`config.mk`:
```
export PLATFORM = asap7
export DESIGN_NAME = regfile_sequencer
export DESIGN_NICKNAME = d
export VERILOG_FILES = /design/src/rtl/proc_pkg.sv /design/src/rtl/seq_alu.sv /design/src/rtl/regfile_sequencer.sv
export SDC_FILE = /design/constraint.sdc
export NUM_CORES = 1
export LEC_CHECK = 0
export BUFFER_PORTS_ARGS = -buffer_cell BUFx2_ASAP7_75t_R
export CAP_MARGIN = 0
export CORE_MARGIN = 2
export CORE_UTILIZATION = 54
export CORNER = TC
export CTS_BUF_LIST = BUFx8_ASAP7_75t_R
export DETAILED_ROUTE_END_ITERATION = 10
export PLACE_DENSITY = 0.84
export SLEW_MARGIN = 40
export SYNTH_ARGS = -nofsm -noshare
export SYNTH_HDL_FRONTEND = slang
export SYNTH_HIERARCHICAL = 1
export SYNTH_MINIMUM_KEEP_SIZE = 0
export SYNTH_SLANG_ARGS = --single-unit
```
`constraint.sdc`:
```
# times in ps, capacitances in fF
create_clock -name clk -period 1580 [get_ports clk]
set_clock_uncertainty 10 [all_clocks]
set_input_delay 79 -clock clk [delete_from_list [all_inputs] [get_ports clk]]
set_output_delay 79 -clock clk [all_outputs]
set_load 1 [all_outputs]
```
`src/rtl/proc_pkg.sv`:
```
// Shared definitions for the register-file sequencer: opcodes, FSM states
// and instruction field positions.
`timescale 1ns/1ps
package proc_pkg;

  typedef enum logic [1:0] {
    ST_IDLE  = 2'd0,
    ST_READ  = 2'd1,
    ST_EXEC  = 2'd2,
    ST_WRITE = 2'd3
  } state_e;

  localparam logic [3:0] OP_ADD = 4'd0;
  localparam logic [3:0] OP_SUB = 4'd1;
  localparam logic [3:0] OP_AND = 4'd2;
  localparam logic [3:0] OP_OR  = 4'd3;
  localparam logic [3:0] OP_XOR = 4'd4;
  localparam logic [3:0] OP_NOT = 4'd5;
  localparam logic [3:0] OP_SHL = 4'd6;
  localparam logic [3:0] OP_SHR = 4'd7;
  localparam logic [3:0] OP_MOV = 4'd8;
  localparam logic [3:0] OP_NOP = 4'd9;

  localparam int OP_MSB = 12;
  localparam int OP_LSB = 9;
  localparam int RD_MSB = 8;
  localparam int RD_LSB = 6;
  localparam int RS_MSB = 5;
  localparam int RS_LSB = 3;
  localparam int RT_MSB = 2;
  localparam int RT_LSB = 0;

  // r7 is read-only; writes to it are flagged as errors.
  localparam logic [2:0] RD_RESERVED = 3'd7;

endpackage

```
`src/rtl/seq_alu.sv`:
```
// Combinational opcode datapath for the sequencer; all arithmetic wraps
// modulo 2^DATA_W, and opcodes 10-15 raise illegal_o.
`timescale 1ns/1ps
module seq_alu
  import proc_pkg::*;
#(
  parameter int DATA_W = 13
) (
  input  logic [3:0]        op_i,
  input  logic [DATA_W-1:0] a_i,
  input  logic [DATA_W-1:0] b_i,
  output logic [DATA_W-1:0] result_o,
  output logic              illegal_o
);

  always_comb begin
    result_o  = '0;
    illegal_o = 1'b0;
    case (op_i)
      OP_ADD:  result_o = a_i + b_i;
      OP_SUB:  result_o = a_i - b_i;
      OP_AND:  result_o = a_i & b_i;
      OP_OR:   result_o = a_i | b_i;
      OP_XOR:  result_o = a_i ^ b_i;
      OP_NOT:  result_o = ~a_i;
      OP_SHL:  result_o = {a_i[DATA_W-2:0], 1'b0};
      OP_SHR:  result_o = {1'b0, a_i[DATA_W-1:1]};
      OP_MOV:  result_o = a_i;
      OP_NOP:  result_o = '0;
      default: illegal_o = 1'b1;
    endcase
  end

endmodule

```
`src/rtl/regfile_sequencer.sv`:
```
// Four-state IDLE/READ/EXEC/WRITE instruction sequencer in front of a register
// file. Optional retired-instruction counter under REGFILE_SEQUENCER_PERF_EN.
`timescale 1ns/1ps
module regfile_sequencer
  import proc_pkg::*;
#(
  parameter int DATA_W = 13,
  parameter int ADDR_W = 3
) (
  input  logic              clk,
  input  logic              reset,
  input  logic              i_valid,
  input  logic [DATA_W-1:0] i_instr,
  output logic              o_ready,
  output logic              o_done,
  output logic              o_err,
  output logic              o_memRead,
  output logic              o_memWrite,
  output logic [ADDR_W-1:0] o_address1,
  output logic [ADDR_W-1:0] o_address2,
  output logic [ADDR_W-1:0] o_destReg,
  output logic [DATA_W-1:0] o_ALUresult,
  input  logic [DATA_W-1:0] i_dataA,
  input  logic [DATA_W-1:0] i_dataB
`ifdef REGFILE_SEQUENCER_PERF_EN
  , output logic [15:0]     o_retired
`endif
);

  state_e              state_q, state_d;
  logic [DATA_W-1:0]   instr_q;
  logic [DATA_W-1:0]   result_q;
  logic                err_q;
  logic                wen_q;

  logic [3:0]          op_w;
  logic [2:0]          rd_w;
  logic [2:0]          rs_w;
  logic [2:0]          rt_w;
  logic [DATA_W-1:0]   alu_result;
  logic                alu_illegal;
  logic                accept;

  assign op_w   = instr_q[OP_MSB:OP_LSB];
  assign rd_w   = instr_q[RD_MSB:RD_LSB];
  assign rs_w   = instr_q[RS_MSB:RS_LSB];
  assign rt_w   = instr_q[RT_MSB:RT_LSB];
  assign accept = i_valid && o_ready;

  seq_alu #(.DATA_W(DATA_W)) u_alu (
    .op_i      (op_w),
    .a_i       (i_dataA),
    .b_i       (i_dataB),
    .result_o  (alu_result),
    .illegal_o (alu_illegal)
  );

  always_ff @(posedge clk) begin
    if (reset) begin
      state_q  <= ST_IDLE;
      instr_q  <= '0;
      result_q <= '0;
      err_q    <= 1'b0;
      wen_q    <= 1'b0;
    end else begin
      state_q <= state_d;
      if (accept) begin
        instr_q <= i_instr;
      end
      // Writeback decision is frozen together with the result at end of EXEC.
      if (state_q == ST_EXEC) begin
        result_q <= alu_result;
        err_q    <= alu_illegal || ((rd_w == RD_RESERVED) && (op_w != OP_NOP));
        wen_q    <= !alu_illegal && (op_w != OP_NOP) && (rd_w != RD_RESERVED);
      end
    end
  end

  always_comb begin
    state_d     = state_q;
    o_ready     = 1'b0;
    o_done      = 1'b0;
    o_err       = 1'b0;
    o_memRead   = 1'b0;
    o_memWrite  = 1'b0;
    o_address1  = '0;
    o_address2  = '0;
    o_destReg   = '0;
    o_ALUresult = '0;
    // Outputs are forced low while reset is held, even mid-instruction.
    if (!reset) begin
      case (state_q)
        ST_IDLE: begin
          o_ready = 1'b1;
          if (i_valid) begin
            state_d = ST_READ;
          end
        end
        ST_READ: begin
          o_memRead  = 1'b1;
          o_address1 = rs_w;
          o_address2 = rt_w;
          state_d    = ST_EXEC;
        end
        ST_EXEC: begin
          state_d = ST_WRITE;
        end
        ST_WRITE: begin
          o_done  = 1'b1;
          o_err   = err_q;
          state_d = ST_IDLE;
          if (wen_q) begin
            o_memWrite  = 1'b1;
            o_destReg   = rd_w;
            o_ALUresult = result_q;
          end
        end
        default: state_d = ST_IDLE;
      endcase
    end
  end

`ifdef REGFILE_SEQUENCER_PERF_EN
  logic [15:0] retired_q;

  always_ff @(posedge clk) begin
    if (reset) begin
      retired_q <= '0;
    end else if ((state_q == ST_WRITE) && !err_q) begin
      retired_q <= retired_q + 16'd1;
    end
  end

  assign o_retired = retired_q;
`endif

endmodule

```
# Yosys cells after proc, flatten, opt, wreduce, memory -nomap -nowiden
# Cells that the tools add are included.
# totals
output_inout_bits,27
word_cells,60
inputBits,42
register_bits,30
# classes
reduce_logical,8
bitwise_logic,4
eq_ne,16
mux,25
n_addsub,2
# ops
cell,n
one-hot mux 13 bit (9 select lines),1
two-way mux 13 bit,3
two-way mux 3 bit,7
"== test 4 x 3 -> 1 bit, second input constant",4
adder 13 bit,1
AND 13 bit,1
NOT 13 bit,1
OR 13 bit,1
subtractor 13 bit,1
bitwise XOR 13 bit,1
two-way mux 1 bit,12
OR reduction 10 bit,1
"== test 4 x 2 -> 1 bit, second input constant",2
"== test 4 bit, second input constant",2
one-hot mux 2 bit (4 select lines),1
"== test 2 bit, second input constant",2
"== test 4 x 1 -> 1 bit, second input constant",1
logical AND 1 bit,4
logical NOT 4 bit,1
"inequality test 4 bit, second input constant",1
"== test 3 bit, second input constant",1
"inequality test 3 bit, second input constant",1
"== test 2 x 1 -> 1 bit, second input constant",1
logical NOT 2 bit,1
other kinds (3),3

# Longest topological paths before layout
# Gate-level depths: netlist (run 1).
# logic_depth
ltp_word,4
depth_mapped,16
mapped_depth_nobuf,15

# Hierarchy
# The synthesis (run 1) kept the hierarchy.
# by_module_without_submodules
mod,seq_area_each_um2,cells_per_inst,n_inst,area_per_inst_um2
seq_alu,0.000,299,1,30.195
regfile_sequencer,8.748,180,1,22.409

# Worst setup path before layout (run 1)
# No wires, ideal clock.
# synth_timing
path_type,reg-to-reg
from,reg instr_q[12]
to,reg result_q[11]
stages_incl_launch_ff,17
t_required_ps,1563.2
n_path_buf,1
synth_period_minus_slack_ps,542.7
path_slack_ps,1037.3
arrival_ps,526.0
setup_time_ps,6.8
cell_sequence,DFFHQNx1 -> INVx1 -> BUFx2 -> NOR2x1 -> AND3x1 -> OA211x2 -> AOI221x1 -> INVx1 -> FAx1 -> MAJx2 -> MAJx2 -> OA211x2 -> OA211x2 -> OA211x2 -> OR3x1 -> OR3x1 -> OA211x2
# synth_via
elab_chain_cells,2
word_cells_on_any_way,10
classes_between,eq/ne (8); mux (1); reduce/logical (1)
# synth_rtl
element,line,text
"start, declared",regfile_sequencer.sv:31,logic [DATA_W-1:0] instr_q;
"start signal, assigned",regfile_sequencer.sv:68,instr_q <= i_instr;
== test 4 bit (tied with other cells),seq_alu.sv:19,case (op_i)
one-hot mux 13 bit (9 select lines) *,seq_alu.sv:19,
named net alu_result[11],regfile_sequencer.sv:40,logic [DATA_W-1:0] alu_result;
"end signal, assigned",regfile_sequencer.sv:72,result_q <= alu_result;
"end, declared",regfile_sequencer.sv:32,logic [DATA_W-1:0] result_q;
# The timed path passes the listed nets; every way through them passes the cells marked *.
# A chain may end at the register's enable or synchronous reset.

# Worst setup path after layout (run 1)
# layout_timing
from,reg instr_q[10]
to,reg result_q[11]
# Same word-level chain as after synthesis.

==> results of run 1 <==
==> cell usage in the layout, fill, tap and decap left out, types with 2 or more instances in the layout <==
cell type | netlist | routed
OR2x2 | 12 | 12
OR4x1 | 6 | 6
AO32x1 | 12 | 12
NOR3x1 | 3 | 3
AND5x1 | 14 | 14
AOI221x1 | 2 | 2
AO21x1 | 59 | 59
XNOR2x2 | 25 | 25
OA21x2 | 16 | 16
AND2x2 | 15 | 15
AO222x2 | 2 | 2
OR3x1 | 34 | 34
MAJx2 | 9 | 9
AO221x1 | 5 | 5
AND3x1 | 27 | 27
OR5x1 | 2 | 2
XOR2x2 | 5 | 5
INVx1 | 43 | 44
AND4x1 | 5 | 5
NOR2x1 | 44 | 44
AO33x2 | 2 | 2
OA211x2 | 24 | 24
INVx2 | 2 | 3
DFFHQNx1 | 30 | 29
BUFx8 | 0 | 6
BUFx2 | 40 | 68
NAND2x1 | 16 | 16
AOI21x1 | 2 | 2
NOR2x2 | 9 | 9
==> metrics by stage <==
stage	std cells	area, sq um	hold WS [ps]	total power, mW	worst slack, ps
finish	578	56.9	57.7	0.0906	983
floorplan	479	52.6	51.3	0.0658	1037
detailed placement	570	55.7	57.5	0.0700	992
global route	578	56.9	61.5	0.0934	966
CTS	578	56.9	57.7	0.0905	988
global placement	570	55.7	55.4	0.0695	1001
==> logic make-up after synthesis <==
logic type | share of synthesized area [%]
and+or+nand+nor | 33.7
AOI/OAI and AO/OA | 26.4
buffers and inverters | 11.2
xor gates and xnor gates | 9.48
DFF | 16.6
adders and majority gates | 2.63
==> routing by layer <==
metal	global-route usage, %	share of wire [%]	vias to the layer above
M2	17.1	39	2302
M4	1.99	11	40
M3	13.2	45	291
M1	-	-	1747
M5	2.22	4.2	0
M7	0	0	-
M6	0	0	0
==> final timing paths <==
check,start,to,slack (ps),cells past startpoint
worst min-delay path,err_q,err_q,58,1
worst max-delay path,instr_q[10],result_q[11],983,15
worst max register to register,instr_q[10],result_q[11],983,15
worst min register to register,err_q,err_q,58,1
==> power by group through the flow <==
stage / Clock [mW] / Combinational (mW) / Sequential [mW]
floorplan: 0 / 0.0382 / 0.0275
global placement: 0 / 0.0410 / 0.0285
detailed placement: 0 / 0.0414 / 0.0286
CTS: 0.0211 / 0.0415 / 0.0280
global route: 0.0218 / 0.0434 / 0.0281
finish: 0.0209 / 0.0417 / 0.0280
==> registers in the layout, indices dropped and copies added (netlist names) <==
register	cells
instr_q	13
result_q	13
state_q	2
err_q	1
wen_q	1
==> cell type report <==
class                   count  area [sq um]
well taps                  70          2.04
inverters                  45          2.00
multi-input cells         357          38.0
clock buffers               6          1.05
clock inverters             2         0.102
repair buffers             68          4.96
fillers                   527          35.5
flip-flops and latches     30          8.76
==> worst register-to-register path, stage delays in order (launching register included) <==
cell	delay [ps]
DFFHQNx1	60
INVx1	44
INVx1	44
AND3x1	55
OA211x2	38
AOI221x1	18
INVx1	22
FAx1	29
MAJx2	39
MAJx2	30
OA211x2	39
OA211x2	36
OA211x2	33
OR3x1	29
OR3x1	28
OA211x2	35
==> results.cfg, run 1 <==
[run_status]
status = complete, no violations

[placed_design]
port_buffers = 68
gp_congestion = 0.571
place_hpwl_um = 910

[setup_path]
crit_required_ps = 1610
critPathKind = reg2reg
startpoint_type = flop
worst-path-buf-inv = 3
crit_path_end_kind = flop
cp.arrival_ps = 628
cp_max_fo = 13
max_stage_delay_ps = 60
cp_top_family = compound AO/OA/AOI/OAI gates
crit_top_cell = OA211x2
critPathSlowestCell = DFFHQNx1
crit_chain = INVx1 -> INVx1 -> AND3x1 -> OA211x2 -> AOI221x1 -> INVx1 -> FAx1 -> MAJx2 -> MAJx2 -> OA211x2 -> OA211x2 -> OA211x2 -> OR3x1 -> OR3x1 -> OA211x2

[min_path]
hold_path_class = reg2reg

[route]
drt_iter0_markers = 134
firstDrtPassIters = 4
wl_m3_um = 531
drc = 0
dr_total_vias = 4380
viasPerCell = 7.58
antenna_left = 0
wirelength_um = 1180
routedWlPerCell_um = 2.04
wl_m2_um = 460
routed-wl-m4_um = 134

[die]
fp.coreArea_sq_um = 92.4
rows = 35
io_pins = 69
die_y_um = 13.9
die_x_um = 13.9
initial_core_util_pct = 57.0
die_area_sq_um = 192

[global_route]
grt_pass1_vias = 3871
grt_max_degree = 38
grt_pass1_wl_um = 1880
groute.usage.overall_pct = 7.08
gr-total-overflow = 0

[clocking]
cts.clk_slew.worst_paths_ps = 14
clock_latency_ps = 46
clockBufferDepth = 2
cts_setup_buffers = 0
clkSinkCount = 30
htreeDepth = 2
root_buffer = BUFx8
cts_resized = 0
cts_buffers = 5
hold_buffers = 0
tritoncts = built

[power]
p_per_area_nw_per_um2 = 1590
swShare_pct = 33.2
internal-power_mw = 0.0605
leakagePower_nw = 50.3
p_switching_mw = 0.0301
pwr-share-clk_pct = 23.1
p_seq_share_pct = 30.9
pwr-share-comb_pct = 46.0
peakVddDrop_v = 0.000742

[synthesis]
yosysWarnings = 33
syn_inst = 479
yosysMostFrequentCell = AO21x1
yosysTopAreaCellShare_pct = 16.6
syn-mean-instance-area_sq_um = 0.110
yosysTopAreaCell = DFFHQNx1
syn_nets = 522
netlist_area_sq_um = 52.6
synthTopCellsByArea = DFFHQNx1 17%, AO21x1 9.8%, XNOR2x2 7.6%, NOR2x1 7.3%, OR3x1 5.7%
synth_cell_types = 39
async_flop_share_pct = 0
ys_top_cells_by_count = 59 x AO21x1, 44 x NOR2x1, 43 x INVx1
synth_seq_cells = 30
seq_area_frac_synth_pct = 16.6
synth_flop_cell = DFFHQNx1

[cells_and_area]
fin_nets = 550
post-route-util_pct = 61.6
area_delta_synth_final_pct = 8.15
drive_gt1_share_pct = 39.2
insertedDiodeCount = 0

[timing]
finalCritPeriodShare_pct = 37.8
tightest_slew_ps = 181
finalSetupViolations = 0
rsz0062_at_grt = no
hold_violations = 0
fmax_mhz = 1670
relSlewSlack_pct = 43.4
post-route-min-period_ps = 597
drv_slew = 0
tns_ps = 0

[flow_run]
max_cap_viol_count = 0
(Power assumes the default switching activity.)
==> run 2, diff against run 1 <==
CORE_UTILIZATION = 53   (was 54)
PLACE_DENSITY = 0.86   (was 0.84)
clock period = 485 ps   (was 1580 ps; I/O delays follow)
==> run 2 against run 1 <==
Effect of this change: the flow now finishes with violations (negative setup slack); critical endpoint unchanged; highest routed layer unchanged; sequential share of layout area is 0.75 points lower; via count is 1.9% higher; die area grew 1.3%.
==> results.cfg, run 2 (synthesis gave the netlist of run 1 again) <==
[run_status]
status = finished, violations left
violations = negative setup slack

[cells_and_area]
fin_nets = 579
fin_cells = 609
area_delta_synth_final_pct = 13.5
reg_top3 = instr_q (13), result_q (13), state_q (2)
final_common_cell = BUFx2
final_cell_mix = 68 x BUFx2, 59 x AO21x1, 44 x NOR2x1, 39 x INVx1, 34 x OR3x1
drive_gt1_share_pct = 43.4
finalInstanceArea_sq_um = 59.7
insertedDiodeCount = 0

[clocking]
hold_buffers = 0
htreeDepth = 2
cts_buffers = 5
root_buffer = BUFx8
clock_latency_ps = 47
clockBufferDepth = 2
cts.clk_slew.worst_paths_ps = 15
tritoncts = built
clkSinkCount = 30

[die]
io_pins = 69
initial_core_util_pct = 54.8
die_x_um = 14.0
rows = 36
die_area_sq_um = 195
fp.coreArea_sq_um = 96.1
die_y_um = 14.0

[global_route]
grt_max_degree = 37
grt_use_m4_pct = 1.84
grt_pass1_wl_um = 1910
grt-busiest-layer = M2
groute.usage.overall_pct = 7.17
grtUsagem3_pct = 13.6
grt_pass1_vias = 4046
m2_usage_pct = 16.9
gr-total-overflow = 0

[route]
firstDrtPassIters = 3
drt_iter0_markers = 215
wl_m3_um = 538
drc = 0
antenna_left = 0
wirelength_um = 1190
routedWlPerCell_um = 1.96
routed-wl-m4_um = 130
viasPerCell = 7.33
wl_m2_um = 459
dr_total_vias = 4462

[min_path]
hold_path_class = in2reg
worstHoldStart = i_instr[4]

[setup_path]
crit_required_ps = 515
critPathLaunch = instr_q[11]
crit_path_end_kind = flop
cp_max_fo = 3
startpoint_type = flop
critPathKind = reg2reg
r2r-start = instr_q[11]
cp.arrival_ps = 521

[timing]
fmax_mhz = 2040
post-route-min-period_ps = 491
relSlewSlack_pct = 45.4
tightest_slew_ps = 175
timing.hold.ws_ps = 6.97
hold_violations = 0
finalSetupViolations = 2
finalCritPeriodShare_pct = 101
setup_ws_ps = -5.63
rsz0062_at_grt = yes
drv_slew = 0
tns_ps = -5.96

[power]
p_per_area_nw_per_um2 = 5170
peakVddDrop_v = 0.00219
leakagePower_nw = 54.8

[placed_design]
place_hpwl_um = 941
placed_area_sq_um = 57.9
place_inst = 595
gp_congestion = 0.566
post-place-ws_ps = -10.4
port_buffers = 68

[flow_run]
max_cap_viol_count = 0
## run 2: area by class of cell
| type | instances | area, sq um |
|---|---|---|
| multi-input combinational | 357 | 38.1 |
| sequential | 30 | 8.75 |
| fill | 535 | 36.4 |
| inverter | 45 | 2.06 |
| tap | 72 | 2.10 |
| clock buffer | 6 | 1.05 |
| timing repair buffer | 97 | 7.49 |
| clock inverter | 2 | 0.146 |
## run 2: path summary, 6_finish.rpt
check                      end  slack, ps  depth (start not counted)
setup / recovery  result_q[11]         -6                         15
setup reg to reg  result_q[11]         -6                         15
hold / removal      instr_q[4]          7                          3
hold reg to reg          err_q         55                          1
## run 2: critical path: stages (launching register included)
cell      delay [ps]
DFFHQNx1          58
INVx2             14
NOR2x1            18
AND3x4            31
OA211x2           26
AOI221x1          16
INVx1             20
FAx1              26
MAJx2             35
MAJx2             28
OA211x2           38
OA211x2           36
OA211x2           33
OR3x1             29
OR3x1             28
OA211x2           35
## run 2: per-layer routing
| metal | share of wire [%] | vias to the layer above |
|---|---|---|
| M4 | 11 | 50 |
| M6 | 0 | 0 |
| M1 | - | 1805 |
| M3 | 45 | 301 |
| M2 | 39 | 2306 |
| M7 | 0 | - |
| M5 | 5.3 | 0 |
## run 2: power breakdown
group | switching [mW] | internal (mW) | total [mW]
Clock | 0.0280 | 0.0433 | 0.0713
Combinational | 0.0691 | 0.0792 | 0.148
Sequential | 0.00580 | 0.0829 | 0.0887
## run 2: stage by stage
stage | total power, mW | util [%]
final | 0.308 | 62.1
after global routing | 0.317 | 62.1
after CTS | 0.307 | 62.0
after detailed placement | 0.236 | 60.3
after global placement | 0.233 | 60.3
after floorplan | 0.215 | -
## run 2: timing repair
action | CTS | global route
pin swaps | 1 | 1
setup endpoints to repair | 2 | 3
setup buffers | 4 | 2
resized for setup | 4 | 0
==> run 3, diff against run 2 <==
CORE_UTILIZATION = 35   (was 53)
PLACE_DENSITY = 0.64   (was 0.86)
==> run 3 against run 2 <==
Effect of this change: the flow still finishes with violations (negative setup slack); global-route usage is 1.4 points lower; sequential share of layout area fell by 0.23 points; non-clock buffer count is 7 higher; first-iteration DRC count is 49% lower; routed wire length increased by 9.0%; count of clock-buffer cells in the layout decreased by 1; design area increased by 1.6%; power fell by 2.2%; sequential power is essentially flat; worst setup slack gained 2.1 ps; combinational power hardly changed; largest cell class unchanged.
==> results.cfg, run 3 (synthesis gave the netlist of run 1 again) <==
[setup_path]
critPathKind = reg2reg
crit_path_end_kind = flop
critPathSlowestCell = DFFHQNx1
cp.arrival_ps = 520
crit_top_cell = OA211x2
max_stage_delay_ps = 57
cp_max_fo = 3
crit_required_ps = 516
startpoint_type = flop
crit_chain = INVx2 -> OR2x2 -> OR3x1 -> OA211x2 -> AOI221x1 -> INVx1 -> FAx1 -> MAJx2 -> MAJx2 -> OA211x2 -> OA211x2 -> OA211x2 -> OR3x1 -> OR3x1 -> OA211x2

[clocking]
cts.clk_slew.worst_paths_ps = 14
clock_latency_ps = 46
tritoncts = built
cts_buffers = 5
root_buffer = BUFx8
clkSinkCount = 30
clockBufferDepth = 2
htreeDepth = 2
hold_buffers = 0

[power]
peakVddDrop_v = 0.00127
pwr-share-clk_pct = 20.6
leakagePower_nw = 55.3
finalPower_mw = 0.301
pwr-share-comb_pct = 50.0
p_per_area_nw_per_um2 = 4970
p_switching_mw = 0.101
p_seq_share_pct = 29.4
swShare_pct = 33.6
internal-power_mw = 0.200

[cells_and_area]
fin_cells = 631
reg_top3 = instr_q (13), result_q (13), state_q (2)
insertedDiodeCount = 0
drive_gt1_share_pct = 43.8
area_delta_synth_final_pct = 15.3
nFillCells = 790
fin_nets = 586
final_common_cell = BUFx2
post-route-util_pct = 41.8
final_cell_mix = 68 x BUFx2, 59 x AO21x1, 44 x NOR2x1, 41 x INVx1
finalInstanceArea_sq_um = 60.6

[timing]
rsz0062_at_grt = yes
fmax_mhz = 2050
relSlewSlack_pct = 55.8
drv_slew = 0
hold_violations = 0
post-route-min-period_ps = 489
tightest_slew_ps = 141
setup_ws_ps = -3.51
finalSetupViolations = 1
finalCritPeriodShare_pct = 101

[die]
io_pins = 69
die_x_um = 16.3
initial_core_util_pct = 36.3
die_area_sq_um = 264
fp.coreArea_sq_um = 145
die_y_um = 16.3
rows = 44

[route]
viasPerCell = 7.18
wirelength_um = 1300
dr_total_vias = 4529
firstDrtPassIters = 4
wl_m2_um = 533
antenna_left = 0
drt_iter0_markers = 109
routed-wl-m4_um = 171
wl_m3_um = 555
drc = 0
routedWlPerCell_um = 2.06

[placed_design]
place_hpwl_um = 1010
placed_area_sq_um = 59.0
place_inst = 618
gp_congestion = 0.564
port_buffers = 68
post-place-ws_ps = -9.77

[flow_run]
max_cap_viol_count = 0

[global_route]
groute.usage.overall_pct = 5.78
grt_pass1_wl_um = 2050
grt_max_degree = 38
m2_usage_pct = 14.7
gr-total-overflow = 0
grtUsagem3_pct = 10.0
grt_pass1_vias = 4060
grt-busiest-layer = M2
grt_use_m4_pct = 2.09

[min_path]
hold_path_class = in2reg

[run_status]
status = finished, violations left
violations = negative setup slack
-- run 3: changes by cell type in the layout (fill, tap and decap cells not counted) --
cell and change:
INVx1 +2, BUFx6f +1, INVx4 -1, AO221x1 -1, AO221x2 +1, BUFx8 -1
BUFx4f +1, BUFx3 +5, INVx2 -1
-- run 3: metrics by stage --
stage | TNS [ps] | hold WS [ps]
global placement | -4.86 | 53.4
global route | -30.1 | 6.93
detailed placement | -16.3 | 56.4
CTS | -5.41 | 7.04
floorplan | -98.6 | 37.7
finish | -3.51 | 8.52
-- run 3: layout make-up --
type | instances | area, sq um | area share [%]
Sequential cell | 30 | 8.75 | 14.4
Timing Repair Buffer | 104 | 8.19 | 13.5
Inverter | 45 | 2.03 | 3.34
Multi-Input combinational cell | 357 | 38.1 | 62.9
Clock inverter | 2 | 0.117 | 0.192
Clock buffer | 5 | 0.875 | 1.44
Tap cell | 88 | 2.57 | 4.23
-- run 3: routing by layer --
metal	share of wire (%)	vias up
M1	-	1818
M2	41	2385
M3	43	296
M4	13	30
M5	2.9	0
M6	0	0
M7	0	-
-- run 3: critical path, delay by kind of cell (launching register included) --
family | cells | cell delay (ps)
AOI/OAI and AO/OA | 6 | 192
and+or+nand+nor | 4 | 99
buffers and inverters | 2 | 35
adders and majority gates | 3 | 89
DFF | 1 | 57
-- run 3: worst paths after layout --
check,slack [ps],endpoint,depth (start not counted),from
hold / removal,9,instr_q[7],3,i_instr[7]
setup reg to reg,-4,result_q[11],15,instr_q[11]
setup / recovery,-4,result_q[11],15,instr_q[11]
hold reg to reg,56,err_q,1,err_q
-- run 3: power by group through the flow --
stage	clock network [mW]	logic [mW]	registers, mW
3_5_place_dp	0	0.148	0.0907
2_1_floorplan	0	0.125	0.0897
4_1_cts	0.0625	0.149	0.0887
5_1_grt	0.0655	0.158	0.0891
6_report	0.0620	0.151	0.0887
3_3_place_gp	0	0.147	0.0906
-- run 3: what timing repair did --
| action | CTS | global route |
|---|---|---|
| pin swaps | 1 | 0 |
| endpoints found under the setup margin | 3 | 5 |
| setup buffers | 3 | 1 |
| gates resized for setup | 2 | 1 |
